--- config.mk ---
export PLATFORM = asap7
export DESIGN_NAME = alpha_fade_ctrl
export DESIGN_NICKNAME = d
export VERILOG_FILES = /design/src/rtl/alpha_fade_ctrl_pkg.sv /design/src/rtl/alpha_fade_ctrl_frame_tick_counter.sv /design/src/rtl/alpha_fade_ctrl.sv
export SDC_FILE = /design/constraint.sdc
export NUM_CORES = 1
export LEC_CHECK = 0
export BUFFER_PORTS_ARGS = -buffer_cell BUFx2_ASAP7_75t_R
export CORE_MARGIN = 0.75
export CORE_UTILIZATION = 55
export CORNER = TC
export CTS_BUF_LIST = BUFx4_ASAP7_75t_R
export CTS_CLUSTER_SIZE = 20
export DETAILED_ROUTE_END_ITERATION = 8
export GPL_ROUTABILITY_DRIVEN = 1
export PLACE_DENSITY = 0.77
export REMOVE_ABC_BUFFERS = 1
export SETUP_SLACK_MARGIN = 15.0
export SYNTH_ARGS = -nofsm -noshare
export SYNTH_HDL_FRONTEND = slang
export SYNTH_SLANG_ARGS = --single-unit
--- constraint.sdc ---
# times in ps, capacitances in fF
create_clock -name clk -period 490 [get_ports clk]
set_input_delay 98 -clock clk [delete_from_list [all_inputs] [get_ports clk]]
set_output_delay 98 -clock clk [all_outputs]
set_load 2 [all_outputs]
--- src/rtl/alpha_fade_ctrl_pkg.sv ---
// Shared types for the alpha fade controller: FSM state and pending-request encodings.
package alpha_fade_ctrl_pkg;

  typedef enum logic [1:0] {
    ST_HIDDEN   = 2'd0,
    ST_FADE_IN  = 2'd1,
    ST_SHOWN    = 2'd2,
    ST_FADE_OUT = 2'd3
  } fade_state_e;

  typedef enum logic [1:0] {
    PEND_NONE = 2'd0,
    PEND_IN   = 2'd1,
    PEND_OUT  = 2'd2
  } pend_e;

  function automatic logic is_fading(fade_state_e s);
    return (s == ST_FADE_IN) || (s == ST_FADE_OUT);
  endfunction

  function automatic int cnt_width(int modulus);
    return (modulus > 1) ? $clog2(modulus) : 1;
  endfunction

endpackage

--- src/rtl/alpha_fade_ctrl_frame_tick_counter.sv ---
// Modulo-MODULUS frame counter: advances when told, wraps to 0 after MODULUS-1,
// and flags the terminal count so the caller can act on the wrapping frame.
module frame_tick_counter
  import alpha_fade_ctrl_pkg::*;
#(
  parameter int MODULUS = 2
) (
  input  logic clk,
  input  logic reset_n,
  input  logic clear,
  input  logic advance,
  output logic tc
);

  localparam int W = cnt_width(MODULUS);
  localparam logic [W-1:0] LAST = W'(MODULUS - 1);

  logic [W-1:0] cnt_q;
  logic [W-1:0] cnt_d;

  assign tc = (cnt_q == LAST);

  always_comb begin
    cnt_d = cnt_q;
    if (clear) begin
      cnt_d = '0;
    end else if (advance) begin
      cnt_d = tc ? '0 : cnt_q + W'(1);
    end
  end

  always_ff @(posedge clk) begin
    if (!reset_n) begin
      cnt_q <= '0;
    end else begin
      cnt_q <= cnt_d;
    end
  end

endmodule

--- src/rtl/alpha_fade_ctrl.sv ---
// Frame-synchronous alpha fade sequencer: latches fade requests and steps the
// registered blend weight only on frame_start so alpha never changes mid-frame.
module alpha_fade_ctrl
  import alpha_fade_ctrl_pkg::*;
#(
  parameter int ALPHA_BITS      = 4,
  parameter int FRAMES_PER_STEP = 2,
  parameter int HOLD_FRAMES     = 60
) (
  input  logic                  clk,
  input  logic                  reset_n,
  input  logic                  frame_start,
  input  logic                  fade_in_req,
  input  logic                  fade_out_req,
  input  logic                  auto_hide,
  output logic [ALPHA_BITS:0]   alpha,
  output logic                  busy,
  output logic                  fade_done,
  output logic [1:0]            state
);

  localparam int AW = ALPHA_BITS + 1;
  localparam logic [AW-1:0] ALPHA_ONE = AW'(1);
  localparam logic [AW-1:0] ALPHA_MAX = ALPHA_ONE << ALPHA_BITS;

  fade_state_e     state_q, state_d;
  logic [AW-1:0]   alpha_q, alpha_d;
  pend_e           pend_q, pend_d;
  logic            done_q, done_d;

  pend_e           pend_eff;
  logic            go_in, go_out;
  logic            step_clear, step_adv, step_tc;
  logic            hold_clear, hold_adv, hold_tc;

  frame_tick_counter #(.MODULUS(FRAMES_PER_STEP)) u_step_timer (
    .clk     (clk),
    .reset_n (reset_n),
    .clear   (step_clear),
    .advance (step_adv),
    .tc      (step_tc)
  );

  frame_tick_counter #(.MODULUS(HOLD_FRAMES)) u_hold_timer (
    .clk     (clk),
    .reset_n (reset_n),
    .clear   (hold_clear),
    .advance (hold_adv),
    .tc      (hold_tc)
  );

  always_comb begin
    // A request in the same cycle as frame_start is acted on at that frame.
    pend_eff = pend_q;
    if (fade_in_req && !fade_out_req) begin
      pend_eff = PEND_IN;
    end else if (fade_out_req && !fade_in_req) begin
      pend_eff = PEND_OUT;
    end

    state_d    = state_q;
    alpha_d    = alpha_q;
    pend_d     = pend_eff;
    done_d     = 1'b0;
    go_in      = 1'b0;
    go_out     = 1'b0;
    step_clear = 1'b0;
    step_adv   = 1'b0;
    hold_clear = 1'b0;
    hold_adv   = 1'b0;

    if (frame_start) begin
      pend_d = PEND_NONE;
      go_in  = (pend_eff == PEND_IN)  && (state_q == ST_HIDDEN || state_q == ST_FADE_OUT);
      go_out = (pend_eff == PEND_OUT) && (state_q == ST_SHOWN  || state_q == ST_FADE_IN);

      if (go_in) begin
        state_d    = ST_FADE_IN;
        step_clear = 1'b1;
      end else if (go_out) begin
        state_d    = ST_FADE_OUT;
        step_clear = 1'b1;
      end else begin
        case (state_q)
          ST_SHOWN: begin
            if (auto_hide) begin
              hold_adv = 1'b1;
              if (hold_tc) begin
                state_d    = ST_FADE_OUT;
                step_clear = 1'b1;
              end
            end
          end
          ST_FADE_IN: begin
            step_adv = 1'b1;
            if (step_tc) begin
              if (alpha_q >= ALPHA_MAX - ALPHA_ONE) begin
                alpha_d    = ALPHA_MAX;
                state_d    = ST_SHOWN;
                done_d     = 1'b1;
                hold_clear = 1'b1;
              end else begin
                alpha_d = alpha_q + ALPHA_ONE;
              end
            end
          end
          ST_FADE_OUT: begin
            step_adv = 1'b1;
            if (step_tc) begin
              if (alpha_q <= ALPHA_ONE) begin
                alpha_d = '0;
                state_d = ST_HIDDEN;
                done_d  = 1'b1;
              end else begin
                alpha_d = alpha_q - ALPHA_ONE;
              end
            end
          end
          default: begin
            state_d = state_q;
          end
        endcase
      end
    end
  end

  always_ff @(posedge clk) begin
    if (!reset_n) begin
      state_q <= ST_HIDDEN;
      alpha_q <= '0;
      pend_q  <= PEND_NONE;
      done_q  <= 1'b0;
    end else begin
      state_q <= state_d;
      alpha_q <= alpha_d;
      pend_q  <= pend_d;
      done_q  <= done_d;
    end
  end

  assign alpha     = alpha_q;
  assign busy      = is_fading(state_q);
  assign fade_done = done_q;
  assign state     = state_q;

endmodule

==> results of run 1 <==
==> cells in the mapped netlist <==
master	n	area [um^2]
AND2x2	5	0.4374
AND3x1	4	0.3499
AND4x1	7	0.7144
AND5x1	1	0.1166
AO21x1	5	0.4374
AO221x1	1	0.1458
AO222x2	1	0.1750
AO22x1	2	0.2624
AO32x1	4	0.4666
AOI21x1	4	0.4666
AOI221x1	1	0.2041
BUFx2	7	0.5103
BUFx3	2	0.1750
BUFx6f	4	0.5832
DFFHQNx1	17	4.957
INVx1	17	0.7436
INVx2	2	0.1166
INVx4	1	0.08748
NAND2x1	12	1.050
NAND3x1	1	0.1604
NOR2x1	10	0.8748
NOR3x1	1	0.1604
OA211x2	7	0.8165
OA21x2	6	0.6124
OA31x2	3	0.6561
OA33x2	1	0.1458
OAI21x1	11	1.283
OAI22x1	2	0.2916
OR2x2	8	0.6998
OR3x1	8	0.6998
OR4x1	6	0.6124
XNOR2x2	1	0.1604
XOR2x2	2	0.3208
==> flip-flops by register name, indices dropped and copies added (netlist names) <==
name,count
u_hold_timer.cnt_q,6
alpha,5
pend_q,2
state,2
fade_done,1
u_step_timer.tc,1
==> metal layers <==
metal | GRT usage (%) | part of all wire (%) | vias to the layer above
M7 | 0 | 0 | -
M4 | 1.767 | 8.5 | 9
M2 | 18.11 | 40 | 777
M6 | 0 | 0 | 0
M5 | 2.644 | 2.0 | 0
M1 | - | - | 591
M3 | 15.90 | 50 | 72
==> cell usage in the layout (no fill, tap or decap), drive strengths merged <==
master | netlist | routed
AND3 | 4 | 4
AO32 | 4 | 4
AO22 | 2 | 2
DFFHQN | 17 | 17
INV | 20 | 20
AOI21 | 4 | 4
AO21 | 5 | 5
AND2 | 5 | 5
OAI22 | 2 | 2
OA31 | 3 | 3
NAND3 | 1 | 1
OA21 | 6 | 6
AND4 | 7 | 7
AO221 | 1 | 1
XOR2 | 2 | 2
OR4 | 6 | 6
AND5 | 1 | 1
NOR2 | 10 | 10
OA33 | 1 | 1
AO222 | 1 | 1
OR2 | 8 | 8
OR3 | 8 | 8
BUF | 13 | 18
OAI21 | 11 | 11
XNOR2 | 1 | 1
AOI221 | 1 | 1
NOR3 | 1 | 1
OA211 | 7 | 7
NAND2 | 12 | 12
==> tightest hold or removal path: cells and delay by family (launching register included) <==
kind,cells,cell delay [ps]
flip-flops,1,59
AND/OR/NAND/NOR,1,17
AO/OA/AOI/OAI,1,10
==> cell families (layout without fill, tap and decap cells) <==
kind of cell | count (synthesis) | count (layout)
AND/OR/NAND/NOR | 63 | 63
AO/OA/AOI/OAI | 48 | 48
buffers and inverters | 33 | 38
flip-flops | 17 | 17
XOR/XNOR | 3 | 3
==> path summary, 6_finish.rpt <==
path                         start                     to  slack (ps)  cells past startpoint
max reg2reg               state[0]  u_hold_timer.cnt_q[0]         194                      5
min          u_hold_timer.cnt_q[1]  u_hold_timer.cnt_q[1]          71                      2
max                       state[0]                   busy         183                      2
min reg2reg  u_hold_timer.cnt_q[1]  u_hold_timer.cnt_q[1]          71                      2
==> final cells by class <==
type,instances,share of cell area [%]
clock buffers,4,1.955
flip-flops and latches,17,23.74
inverters,20,4.539
multi-input cells,114,59.01
well taps,42,5.866
repair buffers,14,4.888
==> power breakdown <==
part	switching [mW]	leakage (nW)	internal (mW)
registers	0.00215	3.73	0.0422
logic	0.0105	14.9	0.00724
clock network	0.0129	0.477	0.0147
==> metrics.md, run 1 <==
| Metric | Value |
|---|---|
| WS Path Type | reg2out |
| Multi-input gate area | 12.32 um^2 |
| Crit path capture type | primary output |
| Final #Nets | 176 |
| Num ports | 15 |
| Placed cell area | 20.47 um^2 |
| Ys Warns | 1 |
| Fin. Hold Viols | 0 |
| Synth-to-Final Area Change | 7.108% |
| Vias in the first global route | 1366 |
| Worst VDD drop | 1.481 mV |
| Simple-gate share of the synthesized area | 30.14% |
| Grt total ovfl | 0 |
| Mapped Area | 19.49 um^2 |
| Main combinational cell family by area after synthesis | compound AO/OA/AOI/OAI gates |
| Fill cell total of the finished layout | 193 |
| Worst slack, placed | 171.1 ps |
| Hold crit path type | reg2reg |
| Setup TNS | 0 ps |
| Final design utilization | 61.99% |
| Gr usage total | 7.901% |
| GPL Wtd Cong | 0.4975 |
| Average size of a mapped cell | 0.1189 um^2 |
| Final HPWL DP | 273.2 um |
| Post-Layout Cell Count | 211 |
| Reg area | 4.957 um^2 |
| Post-CTS Resized | 0 |
| Share of layout cells above drive strength 1 | 32.54% |
| RSZ-0062 raised after global routing | false |
| Crit path buf inv count | 2 |
| Compound-Gate Fraction of Synth Area | 30.59% |
| LEAKAGE | 19.06 nW |
| Cts hold-fix bufs | 0 |
| Vias per inst | 6.867 |
| Largest delay share family, worst path | flip-flops |
| Post-synthesis cell count | 164 |
| Post-synthesis cell type count | 33 |
| Status | complete, no violations |
| Tot Pwr | 0.08961 mW |
| Fmax | 3256 MHz |
| Max-cap violations | 0 |
| Adder-cell area share of the yosys netlist | 0% |
| Crit path cell chain | INVx4, BUFx2 |
| Clock sinks | 17 |
| Final number of setup-violating endpoints | 0 |
| Crit path DAT | 209 ps |
| Slew HR | 66.87% |
| Max Slew Vio Count | 0 |
| IO Port Bufs | 14 |
| Worst-skew pair later-pin latency | 51 ps |
| First-pass detailed-route iteration total | 3 |
| Routed M3 length | 170 um |
| Total CTS buffers | 3 |
| PnR worst setup slack | 182.9 ps |
| Initial Utilization | 57.88% |
| Routed WL | 343 um |
| P per Cell Area | 4292 nW/um^2 |
| Vias | 1449 |
| CTS clk-pin slew, worst paths | 20 ps |
| Min Clock Period, post-route | 307.1 ps |
| Ant diodes | 0 |
| First-pass GRT wire length | 582 um |
| 1st-iter DRT viols | 24 |
| Antenna-violating nets left | 0 |
| DRC violation count after routing | 0 |
| Die height | 7.453 um |
| Critical path startpoint category | register |
| Worst path slowest cell | DFFHQNx1 |
| Fin Hold WS | 71.29 ps |
| CP peak stage delay | 96 ps |
| Htree depth | 1 |
| Post-route cell area | 20.88 um^2 |
| Cell Rows | 21 |
| Final Skew | 2.394 ps |
| Clock Root Buffer | BUFx4 |
| Final period utilization | 62.68% |
| Worst Max-Slew Pin Slew | 106.0 ps |
| M4 wire length | 29 um |
| Placed insts | 207 |
| Yosys reg bits | 17 |
| Crit-path max FO | 10 |
| Die area | 55.55 um^2 |
| Largest net degree at the start of global routing | 12 |
| CTS tree | built |
| Setup bufs post-CTS | 0 |
| Required @ worst endpoint | 392 ps |
| DIE WIDTH | 7.453 um |
| Core ar. | 33.68 um^2 |
| Register area share after synthesis | 25.43% |
| Clk buf depth | 2 |
| XOR/XNOR share of the synthesized area | 2.468% |
| DRT M2 WL | 137 um |
| Wire per inst | 1.626 um |
(Power assumes the default switching activity.)
==> inputs of run 2 (changes only) <==
--- a/config.mk
+++ b/config.mk
@@ -5,6 +5,7 @@
 export SDC_FILE = /design/constraint.sdc
 export NUM_CORES = 1
 export LEC_CHECK = 0
+export ABC_AREA = 1
 export BUFFER_PORTS_ARGS = -buffer_cell BUFx2_ASAP7_75t_R
 export CORE_MARGIN = 0.75
 export CORE_UTILIZATION = 55
@@ -13,7 +14,7 @@
 export CTS_CLUSTER_SIZE = 20
 export DETAILED_ROUTE_END_ITERATION = 8
 export GPL_ROUTABILITY_DRIVEN = 1
-export PLACE_DENSITY = 0.77
+export PLACE_DENSITY = 0.79
 export REMOVE_ABC_BUFFERS = 1
 export SETUP_SLACK_MARGIN = 15.0
 export SYNTH_ARGS = -nofsm -noshare
==> constraint.sdc (replaced) <==
# times in ps, capacitances in fF
create_clock -name clk -period 270 [get_ports clk]
set_input_delay 54 -clock clk [delete_from_list [all_inputs] [get_ports clk]]
set_output_delay 54 -clock clk [all_outputs]
set_load 2 [all_outputs]
==> metrics.md, run 2 <==
| Metric | Value |
|---|---|
| Vias in the first global route | 1543 |
| Initial Utilization | 57.97% |
| RSZ-0062 raised after global routing | true |
| Worst path slowest cell | DFFHQNx2 |
| Fin Hold WS | 26.69 ps |
| Most common cell after layout, fill and taps aside | BUFx3 |
| Largest register FFs | 6 |
| Htree depth | 1 |
| Cell Rows | 22 |
| DIE WIDTH | 7.708 um |
| Routed WL | 409 um |
| LEAKAGE | 26.87 nW |
| Slew HR | 82.65% |
| 1st-iter DRT viols | 15 |
| Status | complete, no violations |
| Most common cell in the netlist | AOI21x1 |
| Die height | 7.708 um |
| Yosys top cell area share | 23.38% |
| Total CTS buffers | 3 |
| Area contributors post-synth | DFFHQNx1 23%, AOI21x1 12%, OAI21x1 8.3% |
| Final period utilization | 94.38% |
| Worst-skew pair later-pin latency | 52 ps |
| WS Path Type | reg2reg |
| Fin. Hold Viols | 0 |
| Vias per inst | 5.928 |
| Fmax | 3924 MHz |
| Required @ worst endpoint | 320 ps |
| Final number of setup-violating endpoints | 0 |
| Largest net degree at the start of global routing | 11 |
| Post-synth top cells | 21 x AOI21x1, 20 x INVx1, 17 x DFFHQNx1, 17 x NAND2x1, 16 x NOR2x1 |
| Mapped Area | 21.20 um^2 |
| Vias | 1565 |
| Top reg by flops | u_hold_timer.cnt_q |
| Average size of a mapped cell | 0.1218 um^2 |
| Crit path cell chain | INVx4, NOR2x2, NOR2x2, INVx2, NOR2x2, NOR2x2, NAND3x2, XOR2x1, NOR2x2 |
| Synth-to-Final Area Change | 24.28% |
| Largest delay share family, worst path | simple AND/OR/NAND/NOR gates |
| P per Cell Area | 6989 nW/um^2 |
| Clk buf depth | 2 |
| First-pass detailed-route iteration total | 2 |
| Worst Max-Slew Pin Slew | 55.51 ps |
| IO Port Bufs | 14 |
| Crit path capture type | register |
| Crit path buf inv count | 2 |
| Crit-path max FO | 7 |
| Wire per inst | 1.549 um |
| CTS tree | built |
| Final design utilization | 72.05% |
| Max-cap violations | 0 |
| Antenna-violating nets left | 0 |
| Final Skew | 3.555 ps |
| Hold crit path type | in2reg |
| Ys async rst share | 0% |
| Most frequent cells in the layout | 34 x BUFx3, 21 x AOI21x1, 20 x INVx1 |
| Gr usage total | 9.156% |
| Post-synthesis cell type count | 30 |
| CTS clk-pin slew, worst paths | 20 ps |
| Clock sinks | 17 |
| DRC violation count after routing | 0 |
| Clock Root Buffer | BUFx4 |
| Final HPWL DP | 318.4 um |
| Register area share after synthesis | 23.38% |
| Cts hold-fix bufs | 0 |
| Max Slew Vio Count | 0 |
| First-pass GRT wire length | 678 um |
| Num ports | 15 |
| Ys Warns | 1 |
| Post-synth top area cell | DFFHQNx1 |
| Die area | 59.41 um^2 |
| Share of layout cells above drive strength 1 | 38.64% |
| Grt total ovfl | 0 |
| Post-synthesis cell count | 174 |
| Critical path startpoint category | register |
| GPL Wtd Cong | 0.4995 |
| Yosys reg bits | 17 |
| Final #Nets | 227 |
| Cell mode on critical path | NOR2x2 |
| CP peak stage delay | 75 ps |
| Crit path DAT | 305 ps |
| Ant diodes | 0 |
| Worst VDD drop | 2.635 mV |
| Ys flop type | DFFHQNx1 |
| Min Clock Period, post-route | 254.8 ps |
| Core ar. | 36.57 um^2 |
-- run 2: cell count changes in the layout (fill, tap and decap cells not counted), sizes merged, moves of 5 or more --
| cell | change |
|---|---|
| BUF | +34 |
| AOI21 | +17 |
| NOR2 | +13 |
| INV | +8 |
| OR2 | -8 |
| OA211 | -7 |
| NAND2 | +6 |
| OR4 | -6 |
| NAND3 | +5 |
| OA21 | -5 |
| XOR2 | +5 |
-- run 2: per-stage QoR --
step	TNS, ps	instance area [um^2]	setup slack [ps]	power (mW)	cells
after floorplan	-165.3	20.34	-19.53	0.1166	167
after global placement	-10.67	24.89	-2.310	0.1324	250
after detailed placement	-50.94	24.89	-8.248	0.1333	250
after CTS	0	25.75	12.87	0.1807	258
after global routing	0	26.35	4.508	0.1896	264
final	0	26.35	15.17	0.1841	264
-- run 2: path summary, 6_finish.rpt --
kind,startpoint,to,slack (ps),cells after the start
worst min register to register,u_hold_timer.cnt_q[5],u_hold_timer.cnt_q[5],74,2
worst min-delay path,reset_n,pend_q[0],27,2
worst max-delay path,state[1],u_step_timer.tc,15,9
worst max register to register,state[1],u_step_timer.tc,15,9
-- run 2: what timing repair did --
action | CTS | global route
cloned | 0 | 0
setup endpoints to repair | 12 | 13
resized for setup | 2 | 2
pin swaps | 8 | 8
setup buffers | 4 | 6
-- run 2: kinds of logic after synthesis --
group / Yosys count / synth area share [%]
AOI/OAI and AO/OA: 49 / 26.62
xor gates and xnor gates: 8 / 6.190
buffers and inverters: 34 / 11.07
DFF: 17 / 23.38
and+or+nand+nor: 66 / 32.74
-- run 2: layout make-up --
class,count,area (um^2)
inverter,27,1.487
clock buffer,3,0.3062
sequential,17,4.972
timing repair buffer,49,4.141
clock inverter,1,0.05832
tap,44,1.283
fill,172,10.22
multi-input combinational,123,14.10
-- run 2: where the power goes --
group | switching (mW) | internal [mW] | leakage, nW
logic | 0.0342 | 0.0245 | 22.7
registers | 0.00171 | 0.0766 | 3.78
clock network | 0.0259 | 0.0211 | 0.409
-- run 2: metal layers --
layer,vias up,track usage [%],routed length (um)
M1,650,-,-
M2,826,18.64,141
M3,77,20.72,227
M4,12,2.206,33
M5,0,2.256,6
M6,0,0,0
M7,-,0,0
==> inputs of run 3 (changes only) <==
--- a/config.mk
+++ b/config.mk
@@ -7,7 +7,7 @@
 export LEC_CHECK = 0
 export ABC_AREA = 1
 export BUFFER_PORTS_ARGS = -buffer_cell BUFx2_ASAP7_75t_R
-export CORE_MARGIN = 0.75
+export CORE_ASPECT_RATIO = 0.8
 export CORE_UTILIZATION = 55
 export CORNER = TC
 export CTS_BUF_LIST = BUFx4_ASAP7_75t_R
==> constraint.sdc (replaced) <==
# times in ps, capacitances in fF
create_clock -name clk -period 270 [get_ports clk]
set_input_delay 81 -clock clk [delete_from_list [all_inputs] [get_ports clk]]
set_output_delay 81 -clock clk [all_outputs]
set_load 2 [all_outputs]
==> metrics.md, run 3 (same netlist as run 2, synthesis figures left out) <==
| Metric | Value |
|---|---|
| Status | complete, no violations |
| Worst VDD drop | 2.424 mV |
| Crit path DAT | 307 ps |
| Fill cell total of the finished layout | 177 |
| Vias per inst | 6.147 |
| 1st-iter DRT viols | 22 |
| Final number of setup-violating endpoints | 0 |
| Slew HR | 83.28% |
| Ant diodes | 0 |
| Max-cap violations | 0 |
| Crit path buf inv count | 3 |
| RSZ-0062 raised after global routing | true |
| Most frequent cells in the layout | 31 x BUFx3, 21 x AOI21x1, 18 x INVx1 |
| Initial Utilization | 56.80% |
| Reg area | 4.986 um^2 |
| CTS clk-pin slew, worst paths | 22 ps |
| Max Slew Vio Count | 0 |
| Comb pwr share | 33.7% |
| FF-to-FF Start | state[0] |
| Critical path startpoint category | register |
| Clock power share | 24.9% |
| Final design utilization | 72.23% |
| Hold Path Sink | pend_q[0] |
| Cell count of the worst reg-to-reg path | 10 |
| Share of layout cells above drive strength 1 | 41.55% |
| WS Path Type | reg2reg |
| Fmax | 3737 MHz |
| Num ports | 15 |
| Final Skew | 2.492 ps |
| Multi-input gate area | 14.27 um^2 |
| Int Power | 0.1252 mW |
| DIE WIDTH | 8.941 um |
| Cell mode on critical path | NOR2x2 |
| Top reg by flops | u_hold_timer.cnt_q |
| Crit-path max FO | 7 |
| Htree depth | 1 |
| GPL Wtd Cong | 0.5070 |
| DRC violation count after routing | 0 |
| Placed insts | 242 |
| Wire per inst | 1.598 um |
| Hold path depth | 2 |
| Worst path slowest cell | DFFHQNx1 |
| Cts hold-fix bufs | 0 |
| Die area | 67.53 um^2 |
| Routed WL | 414 um |
| Largest register FFs | 6 |
| Clock Root Buffer | BUFx4 |
| Final period utilization | 99.11% |
| Switching Fraction | 34.06% |
| Hold crit path type | in2reg |
| Largest net degree at the start of global routing | 11 |
| Final #Nets | 226 |
| P per Cell Area | 7044 nW/um^2 |
| Crit path capture type | register |
| LEAKAGE | 28.92 nW |
| Antenna-violating nets left | 0 |
| Min Clock Period, post-route | 267.6 ps |
| Crit path cell chain | BUFx6f, BUFx6f, NOR2x2, NOR2x2, INVx3, NOR2x2, NOR2x2, NAND2x2, OR3x1, AOI21x1 |
| Worst Max-Slew Pin Slew | 53.52 ps |
| Tot Pwr | 0.1899 mW |
| Clk buf depth | 2 |
| R2r setup slk | 2 ps |
| Final HPWL DP | 311 um |
| Most common cell after layout, fill and taps aside | BUFx3 |
| Gr usage total | 7.925% |
| Sw power | 0.06467 mW |
| First-pass GRT wire length | 682 um |
| Fin. Hold Viols | 0 |
| Largest delay share family, worst path | simple AND/OR/NAND/NOR gates |
| Required @ worst endpoint | 310 ps |
| CP peak stage delay | 55 ps |
| Cell Rows | 20 |
| Core ar. | 37.32 um^2 |
| Seq pwr share | 41.4% |
| Clock sinks | 17 |
| Die height | 7.553 um |
| Critical R2R Capture | u_hold_timer.cnt_q[5] |
| Post-Layout Cell Count | 259 |
| HP Start | reset_n |
| CTS tree | built |
| Worst-skew pair later-pin latency | 52 ps |
| IO Port Bufs | 14 |
| Grt total ovfl | 0 |
| Vias in the first global route | 1606 |
| Total CTS buffers | 3 |
| First-pass detailed-route iteration total | 3 |
| Vias | 1592 |
| Synth-to-Final Area Change | 27.17% |
[run 3: layer usage]
layer,wire [um],track usage [%]
M7,0,0
M5,10,1.788
M3,217,16.43
M4,28,2.804
M6,0,0
M2,159,17.54
[run 3: metrics by stage]
step	TNS [ps]	instance area (um^2)	setup WS, ps	hold slack [ps]
5_1_grt	-36.32	26.96	-7.848	52.44
3_3_place_gp	-347.0	24.48	-29.90	72.41
3_5_place_dp	-413.9	24.48	-32.42	76.12
2_1_floorplan	-165.3	20.34	-19.53	70.68
6_report	0	26.96	2.400	53.20
4_1_cts	0	26.30	3.375	52.25
[run 3: repair_timing]
item | in CTS | in global routing
pin swaps | 6 | 18
setup buffers | 10 | 3
setup endpoints to repair | 19 | 17
gates cloned | 0 | 0
gates resized for setup | 16 | 10
[run 3: how the worst max path moves through the flow]
stage | from | end | slack [ps] | cells after the start
floorplan | state[0] | u_step_timer.tc | -20 | 9
global placement | fade_in_req | alpha[2] | -30 | 10
detailed placement | fade_in_req | alpha[1] | -32 | 10
CTS | state[1] | state[1] | 3 | 3
global route | state[0] | u_hold_timer.cnt_q[5] | -8 | 10
finish | state[0] | u_hold_timer.cnt_q[5] | 2 | 10
[run 3: worst register-to-register path, stage delays in order (launching register included)]
cell and delay [ps]:
DFFHQNx1 55, BUFx6f 26, BUFx6f 19, NOR2x2 13, NOR2x2 19, INVx3 14, NOR2x2 16, NOR2x2 22
NAND2x2 22, OR3x1 37, AOI21x1 14
[run 3: area by class of cell]
| cell class | instances | share of cell area (%) |
|---|---|---|
| clock buffers | 3 | 1.136 |
| clock inverters | 1 | 0.2163 |
| inverters | 27 | 5.733 |
| multi-input cells | 123 | 52.95 |
| flip-flops and latches | 17 | 18.50 |
| well taps | 40 | 4.327 |
| repair buffers | 48 | 17.14 |
[run 3: power by group through the flow]
stage	Combinational, mW	Sequential [mW]	Clock, mW
after floorplan	0.0332	0.0834	0
after global placement	0.0501	0.0815	0
after detailed placement	0.0509	0.0815	0
after CTS	0.0582	0.0786	0.0474
after global routing	0.0662	0.0786	0.0499
final	0.0640	0.0786	0.0473
